===== config.mk =====
export PLATFORM = ihp-sg13g2
export DESIGN_NAME = ps2_key_event
export DESIGN_NICKNAME = d
export VERILOG_FILES = /design/src/rtl/ps2_key_event.sv
export SDC_FILE = /design/constraint.sdc
export NUM_CORES = 1
export LEC_CHECK = 0
export ABC_CLOCK_PERIOD_IN_PS = 1200
export BUFFER_PORTS_ARGS = -buffer_cell sg13g2_buf_2
export CORE_ASPECT_RATIO = 1.25
export CORE_MARGIN = 25
export CORE_UTILIZATION = 55
export CTS_BUF_LIST = sg13g2_buf_8
export DETAILED_ROUTE_END_ITERATION = 10
export GPL_TIMING_DRIVEN = 0
export HOLD_SLACK_MARGIN = 0.12
export PLACE_DENSITY_LB_ADDON = 0.2
export SLEW_MARGIN = 20
export SYNTH_ARGS = -nofsm -noshare
export SYNTH_HDL_FRONTEND = slang
export SYNTH_SLANG_ARGS = --single-unit

===== constraint.sdc =====
create_clock -name clk -period 1.2 [get_ports clk]
set_input_delay 0 -clock clk [delete_from_list [all_inputs] [get_ports clk]]
set_output_delay 0 -clock clk [all_outputs]
set_load 0.02 [all_outputs]

===== src/rtl/ps2_key_event.sv =====
// Converts a PS/2 set-2 scan byte stream into single-cycle classified key events (digit/op/enter/clear).
// Latency: event registered one cycle after the final byte strobe; no backpressure (strobe in, pulse out).
module ps2_key_event #(
    parameter int TIMEOUT_CYC = 50000,
    parameter int TO_W        = 16,
    parameter int REPEAT_EN   = 0
) (
    input  logic       clk,
    input  logic       iRST_n,
    input  logic [7:0] iBYTE,
    input  logic       iBYTE_VALID,
    output logic       oKEY_VALID,
    output logic [1:0] oKEY_CLASS,
    output logic [3:0] oDIGIT,
    output logic [2:0] oOP,
    output logic       oHELD
);

    localparam logic [TO_W-1:0] TO_LAST = TO_W'(TIMEOUT_CYC - 1);

    localparam logic [1:0] CLS_DIGIT = 2'd0;
    localparam logic [1:0] CLS_OP    = 2'd1;
    localparam logic [1:0] CLS_ENTER = 2'd2;
    localparam logic [1:0] CLS_CLEAR = 2'd3;

    typedef enum logic [1:0] {
        IDLE     = 2'd0,
        PRE_E0   = 2'd1,
        PRE_F0   = 2'd2,
        PRE_E0F0 = 2'd3
    } state_t;

    typedef struct packed {
        logic       rec;
        logic [1:0] cls;
        logic [3:0] dig;
        logic [2:0] op;
    } dec_t;

    function automatic dec_t decode(input logic [8:0] k);
        dec_t d;
        d = '0;
        case (k)
            9'h070: d = {1'b1, CLS_DIGIT, 4'd0, 3'd0};
            9'h069: d = {1'b1, CLS_DIGIT, 4'd1, 3'd0};
            9'h072: d = {1'b1, CLS_DIGIT, 4'd2, 3'd0};
            9'h07A: d = {1'b1, CLS_DIGIT, 4'd3, 3'd0};
            9'h06B: d = {1'b1, CLS_DIGIT, 4'd4, 3'd0};
            9'h073: d = {1'b1, CLS_DIGIT, 4'd5, 3'd0};
            9'h074: d = {1'b1, CLS_DIGIT, 4'd6, 3'd0};
            9'h06C: d = {1'b1, CLS_DIGIT, 4'd7, 3'd0};
            9'h075: d = {1'b1, CLS_DIGIT, 4'd8, 3'd0};
            9'h07D: d = {1'b1, CLS_DIGIT, 4'd9, 3'd0};
            9'h079: d = {1'b1, CLS_OP,    4'd0, 3'd1};
            9'h07B: d = {1'b1, CLS_OP,    4'd0, 3'd2};
            9'h07C: d = {1'b1, CLS_OP,    4'd0, 3'd3};
            9'h14A: d = {1'b1, CLS_OP,    4'd0, 3'd4};
            9'h05A,
            9'h15A: d = {1'b1, CLS_ENTER, 4'd0, 3'd0};
            9'h076: d = {1'b1, CLS_CLEAR, 4'd0, 3'd0};
            default: d = '0;
        endcase
        return d;
    endfunction

    state_t          state_q, state_d;
    logic [TO_W-1:0] cnt_q, cnt_d;
    logic            held_q, held_d;
    logic [8:0]      hkey_q, hkey_d;
    logic            vld_q, vld_d;
    logic [1:0]      cls_q, cls_d;
    logic [3:0]      dig_q, dig_d;
    logic [2:0]      op_q, op_d;

    logic            is_make, is_break, ext;
    logic [8:0]      key;
    dec_t            dec;
    logic            repeat_hit;

    assign key        = {ext, iBYTE};
    assign dec        = decode(key);
    assign repeat_hit = held_q && (hkey_q == key) && (REPEAT_EN == 0);

    always_comb begin
        state_d  = state_q;
        cnt_d    = cnt_q;
        is_make  = 1'b0;
        is_break = 1'b0;
        ext      = 1'b0;
        if (iBYTE_VALID) begin
            cnt_d = '0;
            case (state_q)
                IDLE: begin
                    if (iBYTE == 8'hE0)      state_d = PRE_E0;
                    else if (iBYTE == 8'hF0) state_d = PRE_F0;
                    else if (iBYTE != 8'hFA && iBYTE != 8'hAA) is_make = 1'b1;
                end
                PRE_E0: begin
                    if (iBYTE == 8'hF0) state_d = PRE_E0F0;
                    else if (iBYTE != 8'hE0) begin
                        is_make = 1'b1;
                        ext     = 1'b1;
                        state_d = IDLE;
                    end
                end
                PRE_F0: begin
                    is_break = 1'b1;
                    state_d  = IDLE;
                end
                PRE_E0F0: begin
                    is_break = 1'b1;
                    ext      = 1'b1;
                    state_d  = IDLE;
                end
                default: state_d = IDLE;
            endcase
        end else if (state_q != IDLE) begin
            // Dangling prefix: a byte arriving on the expiry cycle takes priority above.
            if (cnt_q == TO_LAST) begin
                state_d = IDLE;
                cnt_d   = '0;
            end else begin
                cnt_d = cnt_q + 1'b1;
            end
        end
    end

    always_comb begin
        held_d = held_q;
        hkey_d = hkey_q;
        vld_d  = 1'b0;
        cls_d  = cls_q;
        dig_d  = dig_q;
        op_d   = op_q;
        if (is_make && dec.rec && !repeat_hit) begin
            vld_d  = 1'b1;
            cls_d  = dec.cls;
            dig_d  = dec.dig;
            op_d   = dec.op;
            held_d = 1'b1;
            hkey_d = key;
        end
        if (is_break && held_q && (hkey_q == key)) begin
            held_d = 1'b0;
        end
    end

    always_ff @(posedge clk or negedge iRST_n) begin
        if (!iRST_n) begin
            state_q <= IDLE;
            cnt_q   <= '0;
            held_q  <= 1'b0;
            hkey_q  <= '0;
            vld_q   <= 1'b0;
            cls_q   <= '0;
            dig_q   <= '0;
            op_q    <= '0;
        end else begin
            state_q <= state_d;
            cnt_q   <= cnt_d;
            held_q  <= held_d;
            hkey_q  <= hkey_d;
            vld_q   <= vld_d;
            cls_q   <= cls_d;
            dig_q   <= dig_d;
            op_q    <= op_d;
        end
    end

    assign oKEY_VALID = vld_q;
    assign oKEY_CLASS = cls_q;
    assign oDIGIT     = dig_q;
    assign oOP        = op_q;
    assign oHELD      = held_q;

endmodule

==> impl_metrics.json, run 1 <==
{
  "status": "complete, but fails checks",
  "violations": "negative setup slack",
  "clkSinkCount": 38,
  "ys_seq_elements": 38,
  "grt_pass1_vias": 1875,
  "drv_fanout": 0,
  "leakage_nw": 159,
  "areaGrowthSynthToFinish_pct": 22.7,
  "pwr_density_cell_nw_per_um2": 636,
  "hpwl_mm": 5.39,
  "htree_levels": 3,
  "cts-root-buf": "buf_8",
  "drt-metal2-wl_mm": 4.36,
  "avgSynthCellArea_um2": 17.5,
  "die_w_um": 126,
  "grt-ovfl-total": 0,
  "rows": 24,
  "finalMaxSlewViolations": 0,
  "hold_class": "input pin to flop",
  "wl_mm": 7.58,
  "core_um2": 6880,
  "p_total_mw": 3.14,
  "stdcell_area_um2": 4930,
  "tightest_slew_ns": 0.233,
  "rsz0062_at_grt": "true",
  "final_hold_viol_count": 0,
  "ir_worst_vdd_v": 0.00397,
  "firstDrtPassIters": 4,
  "maxCapViolCount": 0,
  "initial_utilization_pct": 58.4,
  "cts_tree": "done",
  "yosys_warnings": 1,
  "crit_chain": "and2_2 > nor3_2 > a221oi_1 > o21ai_1 > o21ai_1 > buf_8 > buf_16 > buf_16 > buf_16 > mux2_1",
  "ys_seq_area_share_pct": 46.3,
  "ant_nets": 0,
  "grt_pass1_wl_mm": 12.0,
  "fin_nets": 311,
  "fmax_mhz": 703,
  "nWellTaps": 0,
  "wl_per_cell_um": 24.8,
  "critPathSlowestCell": "dfrbpq_2",
  "synthCells": 230,
  "relSlewSlack_pct": 90.7,
  "routabilityCongestion": 0.466,
  "grt.total_usage_pct": 5.86,
  "viasPerCell": 6.35,
  "max_stage_delay_ns": 0.20,
  "drtIter0Drc": 142,
  "highest_layer": "Metal5",
  "cts_made_buffers": 9,
  "syn_nets": 241,
  "syn-cell-area_um2": 4020,
  "cp-end-kind": "flop",
  "setup_tns_ns": -3.43,
  "place_area_um2": 4300,
  "path_class": "flop to flop",
  "cp_common_cell": "buf_16",
  "io_pins": 22,
  "clock_path_buffers": 2,
  "synth_cell_type_count": 30,
  "clk_latency_ns": 0.17,
  "synth_area_leader_cell": "dfrbpq_1",
  "wl_metal4_um": 417,
  "cp-start-kind": "flop",
  "period_needed_ns": 1.42,
  "drive_gt1_share_pct": 19.3,
  "die-area_um2": 18400,
  "required_ns": 1.25,
  "final.period_utilization_pct": 118,
  "worst_slack_ns": -0.222,
  "clk_pin_slew_worst_paths_ns": 0.03,
  "yosys-top-cells-area": "dfrbpq_1 46%, mux2_1 6.3%, xor2_1 5.8%, xnor2_1 3.6%, nor2_1 3.3%",
  "antenna_found_initial": 0,
  "crit_fanout": 7,
  "wl_metal3_mm": 2.79,
  "cp.arrival_ns": 1.47,
  "num_vias": 1936,
  "drc_errors": 0,
  "synth-main-ff-cell": "dfrbpq_1",
  "io_buffers": 18,
  "grt_max_degree": 9,
  "antenna_cells": 0,
  "synth_top_area_share_pct": 46.3,
  "fin_worst_skew_ns": 0.00390,
  "fp.dieH_um": 146,
  "setup_violations": 19
}
## cells in the final DEF, fill, tap and decap left out, drive strengths merged, types with 11 or more instances in the layout
cell type  instances
buf               78
dfrbpq            38
inv               16
mux2              14
nand2             14
nand2b            11
nor2              18
nor3              12
o21ai             12
xor2              16
## critical path, delay by kind of cell (launching register included)
kind            cells  cell delay [ns]
compound gates      3             0.44
mux                 1             0.15
flops               1             0.20
buf+inv             4             0.32
simple gates        2             0.19
## cell usage after synthesis (6+ instances only)
library cell and instances:
dfrbpq_1 38, nor2_1 18, xor2_1 16, mux2_1 14, nand2_1 14, o21ai_1 12, nand2b_1 11, nand3_1 10
nor3_1 10, xnor2_1 10, inv_1 9, a21oi_1 7, and4_1 7, nor4_1 6
## power breakdown
part	internal [mW]	switching, mW
logic	0.162	0.152
clock network	0.568	0.366
registers	1.85	0.0392
total	2.58	0.557
## area by class of cell
cell class | instances | area (µm²)
plain buffers | 11 | 187
fillers | 300 | 1950
multi-input cells | 172 | 1970
repair buffers | 59 | 593
flip-flops and latches | 38 | 1870
clock buffers | 9 | 212
clock inverters | 7 | 38.1
inverters | 9 | 52.6
## final timing paths
| check | cells past startpoint | slack, ns | end | startpoint |
|---|---|---|---|---|
| hold reg to reg | 1 | 0.28 | hkey_q[7] | hkey_q[7] |
| hold / removal | 4 | 0.15 | oOP[2] | iBYTE[4] |
| setup / recovery | 10 | -0.22 | oOP[0] | state_q[0] |
| setup reg to reg | 10 | -0.22 | oOP[0] | state_q[0] |
| max in group asynchronous | 4 | 0.55 | cnt_q[2] | iRST_n |
| min in group asynchronous | 3 | 0.28 | state_q[0] | iRST_n |
## metrics by stage
stage	utilization [%]	worst slack, ns	hold WS [ns]	cells
2_1_floorplan	-	-0.0552	0.0970	230
3_3_place_gp	60.8	-0.195	0.241	248
5_1_grt	71.7	-0.287	0.153	305
3_5_place_dp	62.5	-0.786	0.246	264
4_1_cts	69.9	-0.202	0.155	296
6_report	71.7	-0.222	0.150	305
## kinds of logic (layout without fill, tap and decap cells)
kind of cell,count (synthesis),after routing,synth area share [%]
compound gates,29,29,7.54
xor+xnor,26,26,9.39
buf+inv,20,95,5.87
flops,38,38,46.3
mux,14,14,6.32
simple gates,103,103,24.5
## repair_timing
item / in CTS / in global routing
gates cloned: 0 / 0
endpoints found under the hold margin: 1 / 0
gates resized for setup: 14 / 11
setup buffers: 15 / 9
hold buffers: 1 / 0
pin swaps: 12 / 10
endpoints found under the setup margin: 25 / 31
## metal layers
metal | GRT usage, % | up-vias
Metal2 | 16.2 | 877
Metal4 | 0.148 | 2
Metal3 | 7.98 | 71
Metal5 | 0 | -
Metal1 | - | 986
## flip-flops by register name, summed over array words and instances, names as in the netlist
signal,flops
cnt_q,16
hkey_q,9
oDIGIT,4
oOP,3
oKEY_CLASS,2
state_q,2
oHELD,1
oKEY_VALID,1
(Power assumes the default switching activity.)
==> run 2, diff against run 1 <==
- ABC_AREA: not set -> 1
- SLEW_MARGIN: 20 -> not set
==> run 2 against run 1 <==
- the flow still finishes with violations (negative setup slack)
- sequential share of layout area down 5.3 points
- register-to-register slack worse by 0.02 ns
- die area up 2.4%
- flip-flop and latch count unchanged
- clock skew about the same
- count of clock-buffer cells in the layout unchanged
- final cell count up 39%
==> impl_metrics.json, run 2 <==
{
  "cts_made_buffers": 9,
  "routabilityCongestion": 0.461,
  "ant_nets": 0,
  "synth_cell_type_count": 28,
  "wl_per_cell_um": 23.4,
  "cp-end-kind": "flop",
  "crit_fanout": 8,
  "violations": "negative setup slack",
  "grt-ovfl-total": 0,
  "seq_area_um2": 1870,
  "grt_pass1_vias": 2416,
  "stdcell_area_um2": 5720,
  "syn-cell-area_um2": 4170,
  "clk_latency_ns": 0.17,
  "fin_nets": 430,
  "hpwl_mm": 6.35,
  "fillers": 289,
  "mostFrequentLayoutCell": "buf_1",
  "max_stage_delay_ns": 0.12,
  "cp-start-kind": "input pin",
  "rows": 25,
  "antenna_cells": 0,
  "grt_pass1_wl_mm": 15.8,
  "holdPathStages": 4,
  "rsz0062_at_grt": "true",
  "p_total_mw": 3.58,
  "synth-main-ff-cell": "dfrbpq_1",
  "die_w_um": 128,
  "yosys-top-cells-count": "46 x nand3_1, 45 x nand2_1, 38 x dfrbpq_1",
  "yosysMostFrequentCell": "nand3_1",
  "ir_worst_vdd_v": 0.00616,
  "regMostFlops": "cnt_q",
  "wl_mm": 9.94,
  "tightest_slew_ns": 0.226,
  "num_vias": 2659,
  "antenna_found_initial": 0,
  "nWellTaps": 0,
  "critPathSlowestCell": "nand3_1",
  "cts-root-buf": "buf_8",
  "firstDrtPassIters": 5,
  "viasPerCell": 6.27,
  "fmax_mhz": 686,
  "worst-r2r-cell-count": 15,
  "fp.dieH_um": 147,
  "io_buffers": 21,
  "clock_path_buffers": 2,
  "final.period_utilization_pct": 121,
  "maxCapViolCount": 0,
  "drv_fanout": 0,
  "clk_pin_slew_worst_paths_ns": 0.03,
  "areaGrowthSynthToFinish_pct": 37.2,
  "hold_class": "input pin to flop",
  "drive_gt1_share_pct": 25.9,
  "finalMaxSlewViolations": 0,
  "setup_violations": 27,
  "cp_num_buf_inv": 6,
  "multi_input_area_um2": 2120,
  "crit_cells": 18,
  "final_cell_mix": "60 x buf_1, 46 x nand3_1, 35 x nand2_1, 35 x inv_1, 34 x dfrbpq_1",
  "ys_seq_area_share_pct": 44.7,
  "path_delay_family": "simple AND/OR/NAND/NOR gates",
  "syn_nets": 312,
  "initial_utilization_pct": 57.1,
  "cp.arrival_ns": 1.50,
  "drc_errors": 0,
  "period_needed_ns": 1.46,
  "core_um2": 7300,
  "die-area_um2": 18800,
  "utilization_pct": 78.3,
  "clkSinkCount": 38,
  "yosys_warnings": 1,
  "relSlewSlack_pct": 91.0,
  "htree_levels": 3,
  "largest_reg_flops": 16,
  "fin_worst_skew_ns": 0.00385,
  "path_class": "input pin to flop",
  "yosys-top-cells-area": "dfrbpq_1 45%, nand3_1 10%, nand2_1 7.8%, inv_1 4.6%, nor2_1 4.2%",
  "ys_seq_elements": 38,
  "final_hold_viol_count": 0,
  "cts_tree": "done",
  "drtIter0Drc": 280,
  "synth_area_leader_cell": "dfrbpq_1",
  "crit_chain": "buf_2 > nor2_2 > nand2_2 > nor2b_2 > nand3_1 > nand3_1 > buf_8 > nand3_1 > buf_4 > nor2b_2 > nand2_2 > buf_2 > nand2_2 > nand2_2 > buf_8 > buf_16 > nand3_1 > nand2_1",
  "required_ns": 1.25,
  "pwr_density_cell_nw_per_um2": 627,
  "grt_max_degree": 9,
  "status": "complete, but fails checks",
  "synthCells": 301,
  "grt.total_usage_pct": 7.61,
  "leakage_nw": 148,
  "place_area_um2": 4480,
  "synth_top_area_share_pct": 44.7,
  "avgSynthCellArea_um2": 13.8,
  "io_pins": 22,
  "worst_slack_ns": -0.257
}
run 2: cell count changes after synthesis, sizes merged, moves of 11 or more:
cell and delta:
inv +27, mux2 -14, nand2 +36, nand3 +36, nor2 +14, nor2b +11
xor2 -13
run 2: stage by stage:
stage	setup TNS, ns	setup slack, ns	instances	hold slack [ns]
final	-5.60	-0.257	424	0.159
after global placement	-6.98	-0.331	322	0.209
after detailed placement	-13.79	-0.714	335	0.228
after global routing	-8.85	-0.375	424	0.180
after floorplan	-0.430	-0.110	301	0.0970
after CTS	-5.61	-0.252	417	0.142
run 2: kinds of logic after synthesis:
| family | share of synthesized area, % |
|---|---|
| AND/OR/NAND/NOR | 39.0 |
| buffers and inverters | 7.10 |
| flip-flops | 44.7 |
| AO/OA/AOI/OAI | 7.14 |
| XOR/XNOR | 2.09 |
run 2: worst paths after layout:
check	slack, ns	end	start
max	-0.26	oKEY_CLASS[1]	iBYTE[1]
min	0.16	oOP[2]	iBYTE[4]
max reg2reg	-0.24	oKEY_CLASS[1]	state_q[1]
min reg2reg	0.29	hkey_q[7]	hkey_q[7]
max in group asynchronous	0.67	cnt_q[2]	iRST_n
min in group asynchronous	0.20	oOP[1]	iRST_n
run 2: power by group:
part	internal (mW)	switching (mW)
Sequential	1.92	0.0681
Clock	0.568	0.349
Combinational	0.297	0.378
Total	2.79	0.796
run 2: area by class of cell:
cell class | instances | area share [%]
Multi-Input combinational cell | 220 | 37.0
Sequential cell | 38 | 32.7
Timing Repair Buffer | 108 | 20.4
Inverter | 36 | 3.74
Clock buffer | 9 | 3.71
Buffer | 6 | 1.78
Clock inverter | 7 | 0.666
run 2: worst reg2reg max path, stage delays in order, from the launching register on:
cell and delay [ns]:
dfrbpq_2 0.19, inv_4 0.03, nand3_1 0.08, nand3_1 0.10, buf_8 0.10, nand3_1 0.07
buf_4 0.11, nor2b_2 0.08, nand2_2 0.07, buf_2 0.08, nand2_2 0.05, nand2_2 0.09
buf_8 0.10, buf_16 0.07, nand3_1 0.04, nand2_1 0.06
run 2: per-layer routing:
layer / track usage, % / routed length, µm / vias to the layer above
Metal2: 22.6 / 5600 / 1205
Metal3: 9.08 / 3320 / 162
Metal1: - / - / 1290
Metal5: 0 / 24 / -
Metal4: 0.319 / 986 / 2
run 2: what timing repair did:
item,4_1_cts,5_1_grt
endpoints found under the setup margin,29,33
setup buffers,66,22
endpoints found under the hold margin,8,0
hold buffers,7,0
resized for setup,53,17
pin swaps,30,36
==> run 3, diff against run 2 <==
- SKIP_CTS_REPAIR_TIMING: not set -> 1
- SLEW_MARGIN: not set -> 5
==> run 3 against run 2 <==
- flip-flop and latch count did not move
- first-iteration DRC count decreased by 1.8%
- largest cell class unchanged
- non-clock buffer count decreased by 25
- worst hold slack got worse by 0.012 ns
- critical endpoint is now cnt_q[13]
- the run still ends with negative setup slack unresolved
- clock skew is 0.0013 ns higher
- fmax is 9.6% lower
- sequential share of layout area increased by 1.7 points
- total power decreased by 0.50%
==> impl_metrics.json, run 3 (synthesis gave the netlist of run 2 again) <==
{
  "largest_reg_flops": 16,
  "relSlewSlack_pct": 90.8,
  "tightest_slew_ns": 0.231,
  "core_um2": 7300,
  "num_vias": 2463,
  "clock_path_buffers": 2,
  "regMostFlops": "cnt_q",
  "drc_errors": 0,
  "hold_class": "input pin to flop",
  "grt_pass1_wl_mm": 13.3,
  "r2r_end": "cnt_q[13]",
  "wl_metal3_mm": 3.17,
  "die-area_um2": 18800,
  "grt_pass1_vias": 2096,
  "rr_startpoint": "cnt_q[1]",
  "final.period_utilization_pct": 134,
  "ir_worst_vdd_v": 0.00593,
  "period_needed_ns": 1.61,
  "worst-r2r-cell-count": 13,
  "required_ns": 1.25,
  "nWellTaps": 0,
  "path_class": "flop to flop",
  "highest_layer": "Metal4",
  "rsz0062_at_grt": "true",
  "cp.arrival_ns": 1.66,
  "htree_levels": 3,
  "pre_cts_slack_ns": -0.714,
  "firstDrtPassIters": 4,
  "io_buffers": 21,
  "clk_latency_ns": 0.17,
  "initial_utilization_pct": 57.1,
  "areaGrowthSynthToFinish_pct": 30.5,
  "r2r_slack_ns": -0.41,
  "drtIter0Drc": 275,
  "antenna_cells": 0,
  "wl_per_cell_um": 22.9,
  "antenna_found_initial": 0,
  "fmax_mhz": 620,
  "final_hold_viol_count": 0,
  "wl_mm": 9.13,
  "crit_end": "cnt_q[13]",
  "fin_worst_skew_ns": 0.00519,
  "viasPerCell": 6.17,
  "worst_slack_ns": -0.412,
  "violations": "negative setup slack",
  "ant_nets": 0,
  "rows": 25,
  "mostFrequentLayoutCell": "nand3_1",
  "pwr_density_cell_nw_per_um2": 655,
  "leakage_nw": 158,
  "final_cell_mix": "46 x nand3_1, 42 x buf_1, 38 x inv_1",
  "crit_fanout": 4,
  "setup_violations": 27,
  "drt-metal2-wl_mm": 5.32,
  "cp-end-kind": "flop",
  "drive_gt1_share_pct": 23.6,
  "cts_tree": "done",
  "drv_fanout": 0,
  "crit_start": "cnt_q[1]",
  "die_w_um": 128,
  "fillers": 320,
  "io_pins": 22,
  "maxCapViolCount": 0,
  "cp-start-kind": "flop",
  "grt.total_usage_pct": 6.39,
  "wl_metal4_um": 630,
  "clkSinkCount": 38,
  "finalMaxSlewViolations": 0,
  "stdcell_area_um2": 5440,
  "fin_nets": 405,
  "place_area_um2": 4480,
  "grt-ovfl-total": 0,
  "holdWs_ns": 0.147,
  "routabilityCongestion": 0.461,
  "status": "complete, but fails checks",
  "cts-root-buf": "buf_8",
  "grt_max_degree": 9,
  "clk_pin_slew_worst_paths_ns": 0.03,
  "cts_made_buffers": 9,
  "hpwl_mm": 6.35,
  "fp.dieH_um": 147
}
-- run 3: cell types whose count changed in the layout (fill, tap and decap cells not counted), sizes merged --
cell and delta:
buf -25
-- run 3: final cells by class --
cell class	count	area, µm²	share of cell area (%)
multi-input combinational	220	2090	38.4
sequential	38	1870	34.4
timing repair buffer	83	914	16.8
clock buffer	9	212	3.90
inverter	36	212	3.90
buffer	6	102	1.87
clock inverter	7	38.1	0.701
-- run 3: critical path: stages (launching register included) --
cell and delay (ns):
dfrbpq_2 0.19, nand3_1 0.15, nor2b_2 0.10, and2_2 0.15
nand2_2 0.08, nor2_2 0.09, nand3_1 0.13, nor2_2 0.13
inv_2 0.06, nor4_2 0.18, inv_1 0.08, nor2_2 0.07
nor2_1 0.04, nor2b_1 0.05
-- run 3: how the worst min path moves through the flow --
stage                        start         to  slack (ns)  cells after the start
after floorplan             iRST_n   cnt_q[0]         0.1                      0
after global placement    iBYTE[5]  hkey_q[5]        0.21                      3
after detailed placement  iBYTE[5]  hkey_q[5]        0.23                      3
after CTS                 iBYTE[5]  hkey_q[5]        0.03                      3
after global routing      iBYTE[4]     oOP[2]        0.17                      4
final                     iBYTE[4]     oOP[2]        0.15                      4
-- run 3: per-stage QoR --
step                std cells  TNS (ns)  power [mW]  util (%)
detailed placement        335    -13.79        2.48      61.4
finish                    399     -7.60        3.56      74.5
global placement          322     -6.98        2.45      60.1
global route              399    -10.74        3.71      74.5
floorplan                 301    -0.430        2.32         -
CTS                       351    -12.48        3.41      64.8
-- run 3: routing by layer --
layer	vias up	global-route usage, %
Metal5	-	0
Metal4	0	0.147
Metal3	115	8.18
Metal2	1112	18.4
Metal1	1236	-
-- run 3: report_power, final --
group | internal (mW) | switching (mW)
combinational | 0.289 | 0.364
sequential | 1.92 | 0.0672
clock | 0.568 | 0.354
